==> src/rtl/slot_capture_bank.sv <==
// rtl/slot_capture_bank.sv - parametrised slot bank with auto-capture pointer, valid flags and registered read
module slot_capture_bank #(
  parameter  int WIDTH = 11,
  parameter  int DEPTH = 64,
  localparam int IDX_W = $clog2(DEPTH)
) (
  input  logic                   clk,
  input  logic                   rst,
  input  logic                   wr_valid,
  input  logic                   wr_auto,
  input  logic [IDX_W-1:0]       wr_idx,
  input  logic [WIDTH-1:0]       wr_data,
  input  logic                   clear,
  input  logic [IDX_W-1:0]       rd_idx,
  output logic [WIDTH-1:0]       rd_data,
  output logic [WIDTH*DEPTH-1:0] slots_flat,
  output logic [DEPTH-1:0]       slot_valid,
  output logic [IDX_W-1:0]       wr_ptr,
  output logic                   frame_done
);

  // One extra bit so the range checks also work when DEPTH is a power of two.
  localparam logic [IDX_W:0]   DEPTH_EXT = (IDX_W+1)'(DEPTH);
  localparam logic [IDX_W-1:0] LAST_IDX  = IDX_W'(DEPTH - 1);

  logic [WIDTH-1:0] mem [DEPTH];
  logic [IDX_W-1:0] target;
  logic             target_ok;
  logic             wr_en;
  logic             auto_en;
  logic             rd_ok;

  always_comb begin
    target    = wr_auto ? wr_ptr : wr_idx;
    target_ok = ({1'b0, target} < DEPTH_EXT);
    wr_en     = wr_valid && !clear && target_ok;
    auto_en   = wr_valid && !clear && wr_auto;
    rd_ok     = ({1'b0, rd_idx} < DEPTH_EXT);
  end

  always_comb begin
    slots_flat = '0;
    for (int i = 0; i < DEPTH; i++) begin
      slots_flat[i*WIDTH +: WIDTH] = mem[i];
    end
  end

  // Read samples mem before this edge's write lands, giving read-before-write.
  always_ff @(posedge clk) begin
    if (rst) begin
      for (int i = 0; i < DEPTH; i++) begin
        mem[i] <= '0;
      end
      slot_valid <= '0;
      wr_ptr     <= '0;
      rd_data    <= '0;
      frame_done <= 1'b0;
    end else begin
      rd_data <= rd_ok ? mem[rd_idx] : '0;
      if (clear) begin
        slot_valid <= '0;
        wr_ptr     <= '0;
        frame_done <= 1'b0;
      end else begin
        if (wr_en) begin
          mem[target]        <= wr_data;
          slot_valid[target] <= 1'b1;
        end
        if (auto_en) begin
          wr_ptr <= (wr_ptr == LAST_IDX) ? '0 : wr_ptr + IDX_W'(1);
        end
        frame_done <= auto_en && (wr_ptr == LAST_IDX);
      end
    end
  end

endmodule

==> config.mk <==
export PLATFORM = ihp-sg13g2
export DESIGN_NAME = slot_capture_bank
export DESIGN_NICKNAME = d
export VERILOG_FILES = /design/src/rtl/slot_capture_bank.sv
export SDC_FILE = /design/constraint.sdc
export NUM_CORES = 1
export LEC_CHECK = 0
export BUFFER_PORTS_ARGS = -buffer_cell sg13g2_buf_2
export CORE_ASPECT_RATIO = 0.9
export CORE_MARGIN = 20
export CORE_UTILIZATION = 30
export CTS_CLUSTER_SIZE = 6
export DETAILED_ROUTE_END_ITERATION = 10
export GPL_TIMING_DRIVEN = 0
export PLACE_DENSITY = 0.61
export RECOVER_POWER = 100
export SYNTH_ARGS = -nofsm -noshare
export SYNTH_HDL_FRONTEND = slang
export SYNTH_SLANG_ARGS = --single-unit
==> constraint.sdc <==
create_clock -name clk -period 1.4 [get_ports clk]
set_input_delay 0.21 -clock clk [delete_from_list [all_inputs] [get_ports clk]]
set_output_delay 0.21 -clock clk [all_outputs]
set_load 0.005 [all_outputs]
==> results of run 1 <==
-- sequential cells by signal, summed over array words and instances (netlist names) --
name        flops
rd_data        11
wr_ptr          6
slot_valid     64
frame_done      1
mem           704
-- worst max-delay path by stage --
| stage | startpoint | end | slack [ps] | depth (start not counted) |
|---|---|---|---|---|
| after floorplan | wr_auto | mem[30][7] | 60 | 11 |
| after global placement | rd_idx[2] | rd_data[0] | -1170 | 9 |
| after detailed placement | rd_idx[2] | rd_data[0] | -3140 | 12 |
| after CTS | wr_ptr[4] | mem[32][5] | -250 | 13 |
| after global routing | wr_ptr[4] | mem[46][4] | -430 | 12 |
| final | rst | mem[35][1] | -360 | 9 |
-- Yosys cell counts, types with 10 or more instances --
master	number	share of area
a22oi_1	38	0.0056
inv_1	71	0.0052
nor2b_1	557	0.068
mux4_1	180	0.093
a21oi_2	33	0.0065
nand4_1	45	0.0066
nand2_2	58	0.0085
dfrbpq_1	786	0.52
nand2_1	277	0.027
a21oi_1	199	0.024
mux2_1	585	0.14
buf_4	52	0.010
nor2_1	32	0.0031
and2_1	12	0.0015
and3_2	11	0.0019
nand2b_1	21	0.0026
buf_8	75	0.024
o21ai_1	22	0.0027
nand3_1	27	0.0033
nor3_1	14	0.0017
nand3b_1	10	0.0017
buf_1	192	0.019
buf_2	86	0.011
-- power breakdown --
part           switching, W  internal (W)
clock network       0.00881        0.0190
registers         0.0000373        0.0305
logic               0.00231       0.00148
total                0.0112        0.0510
-- final cells by class --
type | count | area, um^2 | share of cell area
Clock buffer | 183 | 8301 | 0.07611
Antenna cell | 1 | 5.443 | 0.00004991
Tie cell | 786 | 5704 | 0.05230
Timing Repair Buffer | 1464 | 18790 | 0.1723
Sequential cell | 786 | 38540 | 0.3534
Inverter | 71 | 391.9 | 0.003593
Multi-Input combinational cell | 2157 | 31610 | 0.2898
Buffer | 389 | 5732 | 0.05255
-- tightest hold or removal path: cells and delay by family --
kind | cells | cell delay, ps
simple gates | 3 | 160
buf+inv | 1 | 60
xor+xnor | 1 | 80
-- routing by layer --
metal | vias up | global-route usage | part of all wire
Metal5 | - | 0.002592 | 0.0075
Metal4 | 101 | 0.01218 | 0.059
Metal3 | 1774 | 0.2589 | 0.47
Metal2 | 18070 | 0.3390 | 0.47
Metal1 | 16700 | - | -
-- per-stage QoR --
stage               cell area [um^2]  hold WS, ps
finish                        109100        112.5
global route                  109100       -41.69
CTS                           106700        38.46
detailed placement             89290        282.1
global placement               86900        280.1
floorplan                      79700        277.6
-- kinds of logic after synthesis --
| kind of cell | after synthesis | share of synthesized area |
|---|---|---|
| AND/OR/NAND/NOR | 1086 | 0.1299 |
| XOR/XNOR | 6 | 0.001177 |
| buffers and inverters | 481 | 0.07177 |
| other | 1 | 0.00009807 |
| AO/OA/AOI/OAI | 300 | 0.04058 |
| flip-flops | 786 | 0.5203 |
| multiplexers | 765 | 0.2361 |
-- repair_timing --
action / CTS / global route
hold buffers: 1 / 1
endpoints found under the hold margin: 2 / 4
pin swaps: 140 / 98
setup endpoints to repair: 778 / 761
setup buffers: 208 / 164
gates resized for setup: 988 / 468
==> impl_metrics.py, run 1 <==
metrics = {
    "status": {
        "outcome": "complete, but fails checks",
        "failed_checks": "fanout limit, setup timing",
    },
    "drt": {
        "wl_metal3_um": 164800,
        "dr_wl_metal4_um": 20680,
        "drcViolationCount": 0,
        "drt-total-wl_um": 352800,
        "via_count": 36640,
        "ant_nets": 0,
        "via_per_inst": 6.277,
        "post_drt_wl_per_cell_um": 60.44,
        "firstDrtPassIters": 5,
        "metal2_length_um": 164700,
        "drt_iter0_drc": 3267,
    },
    "layout": {
        "fill_cells": 14150,
        "final_nets": 5863,
        "final_layout_size_suffix_gt1_frac": 0.2204,
        "layout_common_cells": "buf_1, tiehi, dfrbpq_1",
        "final_common_cell": "buf_1",
        "syn2layout_area_growth_pct": 47.39,
        "fin_util": 0.4484,
        "instances_no_fill": 5837,
    },
    "placed_design": {
        "dpl.hpwl_um": 286500,
        "place_congestion": 0.5912,
        "io_buffers": 794,
        "pre_cts_slack_ps": -3141,
        "dp.cells": 5333,
    },
    "floorplanning": {
        "die_h_um": 511.2,
        "start_util": 0.3042,
        "dieArea_um2": 288100,
        "tapCellCount": 0,
        "core_um2": 243300,
        "num_rows": 123,
        "ios": 814,
        "die_x_um": 563.5,
    },
    "job": {
        "drv_cap": 0,
    },
    "cts": {
        "cts_max_level": 5,
        "tritoncts": "done",
        "cts_max_path_buffers": 4,
        "cts-root-buf": "buf_16",
        "clkTransAtPathRegs_ps": 20,
        "clock_latency_ps": 430,
        "cts_made_buffers": 180,
        "cts_num_sinks": 786,
    },
    "grt": {
        "antenna_found_initial": 10,
        "gr-usage-all-layers": 0.1511,
        "grt_max_degree": 17,
        "grt_pass1_vias": 34580,
        "grt_pass1_wl_um": 434600,
        "overflow": 0,
    },
    "sta": {
        "clock.fmax_ghz": 0.5691,
        "tightest_slew_ps": 812.2,
        "slew_violations": 0,
        "skew_ps": 24.62,
        "final.setup.tns_ps": -126850,
        "rsz0062_at_grt": "true",
        "final-setup-viol-count": 767,
        "fin_ws_ps": -357.1,
        "min_period_over_period": 1.255,
        "period_needed_ps": 1757,
        "drv_fanout": 1,
        "finalHoldViolCount": 0,
        "slew_headroom": 0.6761,
    },
    "logic_synthesis": {
        "yosysWarnings": 1,
        "synth_area_per_cell_um2": 21.61,
        "yosysSeqAreaShare": 0.5203,
        "syn_area_um2": 74000,
        "synth-seq-cells": 786,
        "synth_flop_cell": "dfrbpq_1",
        "synthCells": 3425,
        "yosysUniqueCellTypes": 38,
    },
    "setup_path": {
        "crit_path_start_kind": "primary input",
        "critPathMaxFanout": 8,
        "required_ps": 1710,
        "cp_slowest_cell": "buf_1",
        "crit_family": "buffers and inverters",
        "r2r-start": "wr_ptr[3]",
        "arrival_ps": 2060,
        "reg2regPathDepth": 13,
        "end_kind": "flop",
        "criticalPathCategory": "primary input to flop",
        "cp_common_cell": "buf_1",
        "r2r_end": "mem[36][8]",
        "worstPathCellList": "buf_1, buf_2, buf_1, buf_4, buf_1, buf_1, buf_1, buf_1, nor2b_1",
        "cpPeakStageDelay_ps": 300,
        "r2r_setup_slack_ps": -300,
        "crit_buf_inv": 8,
    },
    "power": {
        "fin_total_pwr_w": 0.06217,
        "p_leak_nw": 9280,
        "powerDensity_nw_per_um2": 570.0,
        "peakVddDrop_mv": 14.33,
    },
    "hold_path": {
        "whs_path_depth": 5,
        "min_path_type": "primary input to flop",
        "min_to": "wr_ptr[3]",
        "hp-start": "wr_auto",
    },
}
(Power assumes the default switching activity.)
==> inputs of run 2 (changes only) <==
--- a/config.mk
+++ b/config.mk
@@ -9,11 +9,11 @@
 export CORE_ASPECT_RATIO = 0.9
 export CORE_MARGIN = 20
 export CORE_UTILIZATION = 30
-export CTS_CLUSTER_SIZE = 6
 export DETAILED_ROUTE_END_ITERATION = 10
+export GPL_ROUTABILITY_DRIVEN = 0
 export GPL_TIMING_DRIVEN = 0
 export PLACE_DENSITY = 0.61
-export RECOVER_POWER = 100
+export RECOVER_POWER = 25
 export SYNTH_ARGS = -nofsm -noshare
 export SYNTH_HDL_FRONTEND = slang
 export SYNTH_SLANG_ARGS = --single-unit
==> impl_metrics.py, run 2 (synthesized netlist as in run 1, its figures left out) <==
metrics = {
    "floorplanning": {
        "dieArea_um2": 288100,
        "core_um2": 243300,
        "start_util": 0.3042,
        "die_x_um": 563.5,
        "ios": 814,
        "die_h_um": 511.2,
        "num_rows": 123,
        "tapCellCount": 0,
    },
    "sta": {
        "slew_violations": 0,
        "period_needed_ps": 1751,
        "fin_ws_ps": -351.3,
        "final-setup-viol-count": 754,
        "skew_ps": 28.26,
        "min_period_over_period": 1.251,
        "slew_headroom": 0.6589,
        "final.setup.tns_ps": -96690,
        "tightest_slew_ps": 855.2,
        "clock.fmax_ghz": 0.5710,
        "drv_fanout": 1,
        "finalHoldViolCount": 0,
        "rsz0062_at_grt": "true",
    },
    "hold_path": {
        "min_path_type": "primary input to flop",
    },
    "layout": {
        "fill_cells": 14050,
        "layout_common_cells": "tiehi, dfrbpq_1, buf_2",
        "largest_register_ff_count": 704,
        "top_register": "mem",
        "reg_top3": "mem: 704 flops, slot_valid: 64 flops, rd_data: 11 flops",
        "final_layout_size_suffix_gt1_frac": 0.3157,
        "design_area_um2": 108500,
        "fin_util": 0.4459,
        "instances_no_fill": 5829,
        "final_nets": 5842,
        "syn2layout_area_growth_pct": 46.57,
        "final_common_cell": "tiehi",
    },
    "drt": {
        "drcViolationCount": 0,
        "via_per_inst": 6.310,
        "drt_iter0_drc": 3361,
        "drt-total-wl_um": 352800,
        "via_count": 36780,
        "firstDrtPassIters": 5,
        "post_drt_wl_per_cell_um": 60.52,
        "ant_nets": 0,
    },
    "cts": {
        "cts-root-buf": "buf_16",
        "cts_max_level": 4,
        "tritoncts": "done",
        "cts_max_path_buffers": 3,
        "cts_num_sinks": 786,
        "cts_made_buffers": 116,
        "clock_latency_ps": 400,
        "clkTransAtPathRegs_ps": 30,
    },
    "placed_design": {
        "pre_cts_slack_ps": -3141,
        "io_buffers": 794,
        "placed_area_um2": 89290,
        "dp.cells": 5333,
        "dpl.hpwl_um": 286500,
    },
    "power": {
        "power_frac_clock": 0.381,
        "p_int_w": 0.04547,
        "peakVddDrop_mv": 21.27,
        "seqPwrFrac": 0.550,
        "p_switching_w": 0.01002,
        "p_leak_nw": 9340,
        "powerDensity_nw_per_um2": 511.6,
        "p_sw_frac": 0.1805,
        "pwr-share-comb": 0.069,
    },
    "grt": {
        "grt_max_degree": 17,
        "grt_pass1_wl_um": 432500,
        "antenna_found_initial": 11,
        "gr-usage-all-layers": 0.1508,
        "grt_pass1_vias": 34140,
        "overflow": 0,
    },
    "setup_path": {
        "crit_path_start_kind": "primary input",
        "arrival_ps": 1930,
        "r2r_setup_slack_ps": -260,
        "required_ps": 1580,
        "end_kind": "flop",
        "criticalPathCategory": "primary input to flop",
        "critPathMaxFanout": 8,
    },
    "status": {
        "failed_checks": "fanout limit, setup timing",
        "outcome": "complete, but fails checks",
    },
    "job": {
        "drv_cap": 0,
    },
}
-- run 2: changes by cell type in the layout (fill, tap and decap cells not counted), sizes merged --
cell / before / now
dlygate4sd3: 2 / 1
buf: 2034 / 2025
antennanp: 1 / 3
-- run 2: power by group through the flow --
| stage | clock [W] | combinational [W] | sequential [W] |
|---|---|---|---|
| floorplan | 0 | 0.00160 | 0.0308 |
| global placement | 0 | 0.00270 | 0.0308 |
| detailed placement | 0 | 0.00314 | 0.0308 |
| CTS | 0.0209 | 0.00358 | 0.0305 |
| global route | 0.0217 | 0.00400 | 0.0305 |
| finish | 0.0211 | 0.00385 | 0.0305 |
-- run 2: worst paths after layout --
check	start	endpoint	cells after the start
setup / recovery	rd_idx[1]	rd_data[0]	10
hold / removal	wr_auto	wr_ptr[1]	5
setup reg to reg	wr_ptr[5]	mem[32][0]	12
hold reg to reg	slot_valid[8]	slot_valid[8]	2
-- run 2: layout make-up --
class	count	area [um^2]	area share
clock buffers	130	5897	0.05437
inverters	71	391.9	0.003613
repair buffers	1512	20550	0.1895
plain buffers	384	5712	0.05266
tie cells	786	5704	0.05259
multi-input cells	2157	31660	0.2919
diodes	3	16.33	0.0001506
flip-flops and latches	786	38530	0.3553
-- run 2: worst max-delay path, stage by stage --
cell and delay (ps):
buf_1 80, buf_4 160, buf_8 130, nor2_1 70, buf_2 150, buf_2 210, a22oi_1 290, nand2_1 110
a22oi_1 200, o21ai_1 300
-- run 2: per-stage QoR --
| step | hold WS [ps] | power (W) |
|---|---|---|
| floorplan | 277.6 | 0.03237 |
| global placement | 280.1 | 0.03348 |
| detailed placement | 282.1 | 0.03392 |
| CTS | 16.49 | 0.05501 |
| global route | 56.50 | 0.05625 |
| finish | 161.7 | 0.05549 |
-- run 2: layer usage --
metal	global-route usage	wire (um)
Metal3	0.2572	164700
Metal4	0.01206	22160
Metal5	0.002522	2018
Metal2	0.3395	163900
-- run 2: repair_timing --
| item | 4_1_cts | 5_1_grt |
|---|---|---|
| pin swaps | 104 | 141 |
| setup buffers | 199 | 208 |
| hold buffers | 1 | 0 |
| hold endpoints to repair | 2 | 0 |
| gates cloned | 0 | 0 |
| resized for setup | 783 | 680 |
| endpoints found under the setup margin | 778 | 734 |
==> inputs of run 3 (changes only) <==
--- a/config.mk
+++ b/config.mk
@@ -6,12 +6,13 @@
 export NUM_CORES = 1
 export LEC_CHECK = 0
 export BUFFER_PORTS_ARGS = -buffer_cell sg13g2_buf_2
-export CORE_ASPECT_RATIO = 0.9
+export CORE_ASPECT_RATIO = 1.4
 export CORE_MARGIN = 20
 export CORE_UTILIZATION = 30
 export DETAILED_ROUTE_END_ITERATION = 10
 export GPL_ROUTABILITY_DRIVEN = 0
 export GPL_TIMING_DRIVEN = 0
+export HOLD_SLACK_MARGIN = 0.08
 export PLACE_DENSITY = 0.61
 export RECOVER_POWER = 25
 export SYNTH_ARGS = -nofsm -noshare
==> impl_metrics.py, run 3 (synthesized netlist as in run 1, its figures left out) <==
metrics = {
    "status": {
        "outcome": "complete, but fails checks",
        "failed_checks": "fanout limit, setup timing",
    },
    "sta": {
        "clock.fmax_ghz": 0.5399,
        "period_needed_ps": 1852,
        "fin_ws_ps": -452.1,
        "drv_fanout": 1,
        "skew_ps": 35.52,
        "slew_headroom": 0.7694,
        "final.setup.tns_ps": -161960,
        "finalHoldViolCount": 0,
        "final-setup-viol-count": 741,
        "slew_violations": 0,
        "rsz0062_at_grt": "true",
        "min_period_over_period": 1.323,
        "tightest_slew_ps": 578.3,
    },
    "placed_design": {
        "dpl.hpwl_um": 288000,
        "dp.cells": 5333,
        "io_buffers": 794,
        "placed_area_um2": 89290,
        "pre_cts_slack_ps": -2737,
    },
    "grt": {
        "antenna_found_initial": 17,
        "grtUsagemetal3": 0.2396,
        "grt.busiest_layer": "Metal2",
        "grt_pass1_wl_um": 428300,
        "grt_max_degree": 17,
        "overflow": 0,
        "gr-usage-all-layers": 0.1491,
        "use_metal2": 0.3406,
        "grt_pass1_vias": 33970,
        "use_metal4": 0.02446,
    },
    "setup_path": {
        "critPathMaxFanout": 8,
        "end_kind": "flop",
        "cp_slowest_cell": "mux4_1",
        "required_ps": 1580,
        "crit_buf_inv": 6,
        "criticalPathCategory": "primary input to flop",
        "arrival_ps": 2040,
        "cpPeakStageDelay_ps": 270,
        "cp_common_cell": "buf_4",
        "worstPathCellList": "buf_1, buf_8, buf_4, buf_2, buf_4, buf_4, mux4_1, mux2_1, a22oi_1, o21ai_1",
        "crit_path_start_kind": "primary input",
        "crit_family": "buffers and inverters",
        "r2r_setup_slack_ps": -400,
    },
    "layout": {
        "syn2layout_area_growth_pct": 38.52,
        "fill_cells": 14660,
        "final_layout_size_suffix_gt1_frac": 0.2550,
        "top_register": "mem",
        "largest_register_ff_count": 704,
        "final_nets": 5673,
        "design_area_um2": 102500,
        "reg_top3": "mem: 704 flops, slot_valid: 64 flops, rd_data: 11 flops",
        "layout_common_cells": "tiehi, dfrbpq_1, buf_2",
        "final_common_cell": "tiehi",
        "instances_no_fill": 5659,
        "register_area_um2": 38520,
        "multi_input_area_um2": 30640,
    },
    "floorplanning": {
        "start_util": 0.3030,
        "die_x_um": 459.8,
        "tapCellCount": 0,
        "dieArea_um2": 288600,
        "core_um2": 244200,
        "die_h_um": 627.7,
        "ios": 814,
        "num_rows": 154,
    },
    "drt": {
        "drt_iter0_drc": 3402,
        "firstDrtPassIters": 5,
        "post_drt_wl_per_cell_um": 61.15,
        "via_count": 36370,
        "via_per_inst": 6.427,
        "drcViolationCount": 0,
        "ant_nets": 0,
        "drt-total-wl_um": 346100,
    },
    "cts": {
        "cts-root-buf": "buf_16",
        "cts_max_path_buffers": 3,
        "clkTransAtPathRegs_ps": 30,
        "cts_max_level": 4,
        "cts_made_buffers": 116,
        "clock_latency_ps": 410,
        "tritoncts": "done",
        "cts_num_sinks": 786,
    },
    "power": {
        "peakVddDrop_mv": 14.49,
        "powerDensity_nw_per_um2": 538.3,
        "p_leak_nw": 9600,
    },
    "hold_path": {
        "min_path_type": "primary input to flop",
    },
    "job": {
        "drv_cap": 0,
    },
}
==> run 3: changes by cell type in the layout (fill, tap and decap cells not counted), sizes merged <==
cell,before,now
buf,2025,1851
dlygate4sd3,1,6
antennanp,3,1
inv,71,72
==> run 3: worst register-to-register path, stage by stage (launching register included) <==
cell and delay (ps):
dfrbpq_2 210, nand3b_1 120, o21ai_1 190, buf_4 230, buf_16 80, buf_1 80
buf_8 70, nand4_1 100, buf_2 140, buf_8 90, buf_16 80, mux2_1 130
nor2b_2 110
==> run 3: final cells by class <==
cell class | count | share of cell area
sequential | 786 | 0.3757
multi-input combinational | 2157 | 0.2989
timing repair buffer | 1329 | 0.1533
clock buffer | 130 | 0.05753
tie | 786 | 0.05565
buffer | 398 | 0.05501
inverter | 71 | 0.003823
clock inverter | 1 | 0.00005310
antenna | 1 | 0.00005310
==> run 3: per-layer routing <==
metal   vias to the layer above  part of all wire  routed length (um)
Metal2                    17950              0.47              161200
Metal5                        -            0.0053                1829
Metal3                     2047              0.44              153500
Metal1                    16300                 -                   -
Metal4                       74             0.085               29490
==> run 3: what timing repair did <==
item | CTS | global route
setup endpoints to repair | 779 | 775
gates resized for setup | 581 | 276
pin swaps | 51 | 35
setup buffers | 122 | 88
hold buffers | 6 | 0
hold endpoints to repair | 13 | 0
==> run 3: final timing paths <==
kind,to,depth (start not counted),from
worst max-delay path,rd_data[2],10,rd_idx[1]
worst min register to register,slot_valid[25],2,slot_valid[25]
worst min-delay path,wr_ptr[3],5,wr_valid
worst max register to register,mem[46][7],12,wr_ptr[4]
==> run 3: power breakdown <==
group / switching, W / internal [W]
Sequential: 0.0000361 / 0.0305
Clock: 0.00757 / 0.0135
Combinational: 0.00224 / 0.00137
Total: 0.00984 / 0.0453
==> run 3: stage by stage <==
step,hold WS [ps],total power [W],utilization
2_1_floorplan,277.6,0.03237,-
3_3_place_gp,280.5,0.03349,0.3559
3_5_place_dp,281.8,0.03394,0.3656
4_1_cts,114.1,0.05494,0.4119
5_1_grt,144.4,0.05601,0.4197
6_report,247.3,0.05518,0.4198
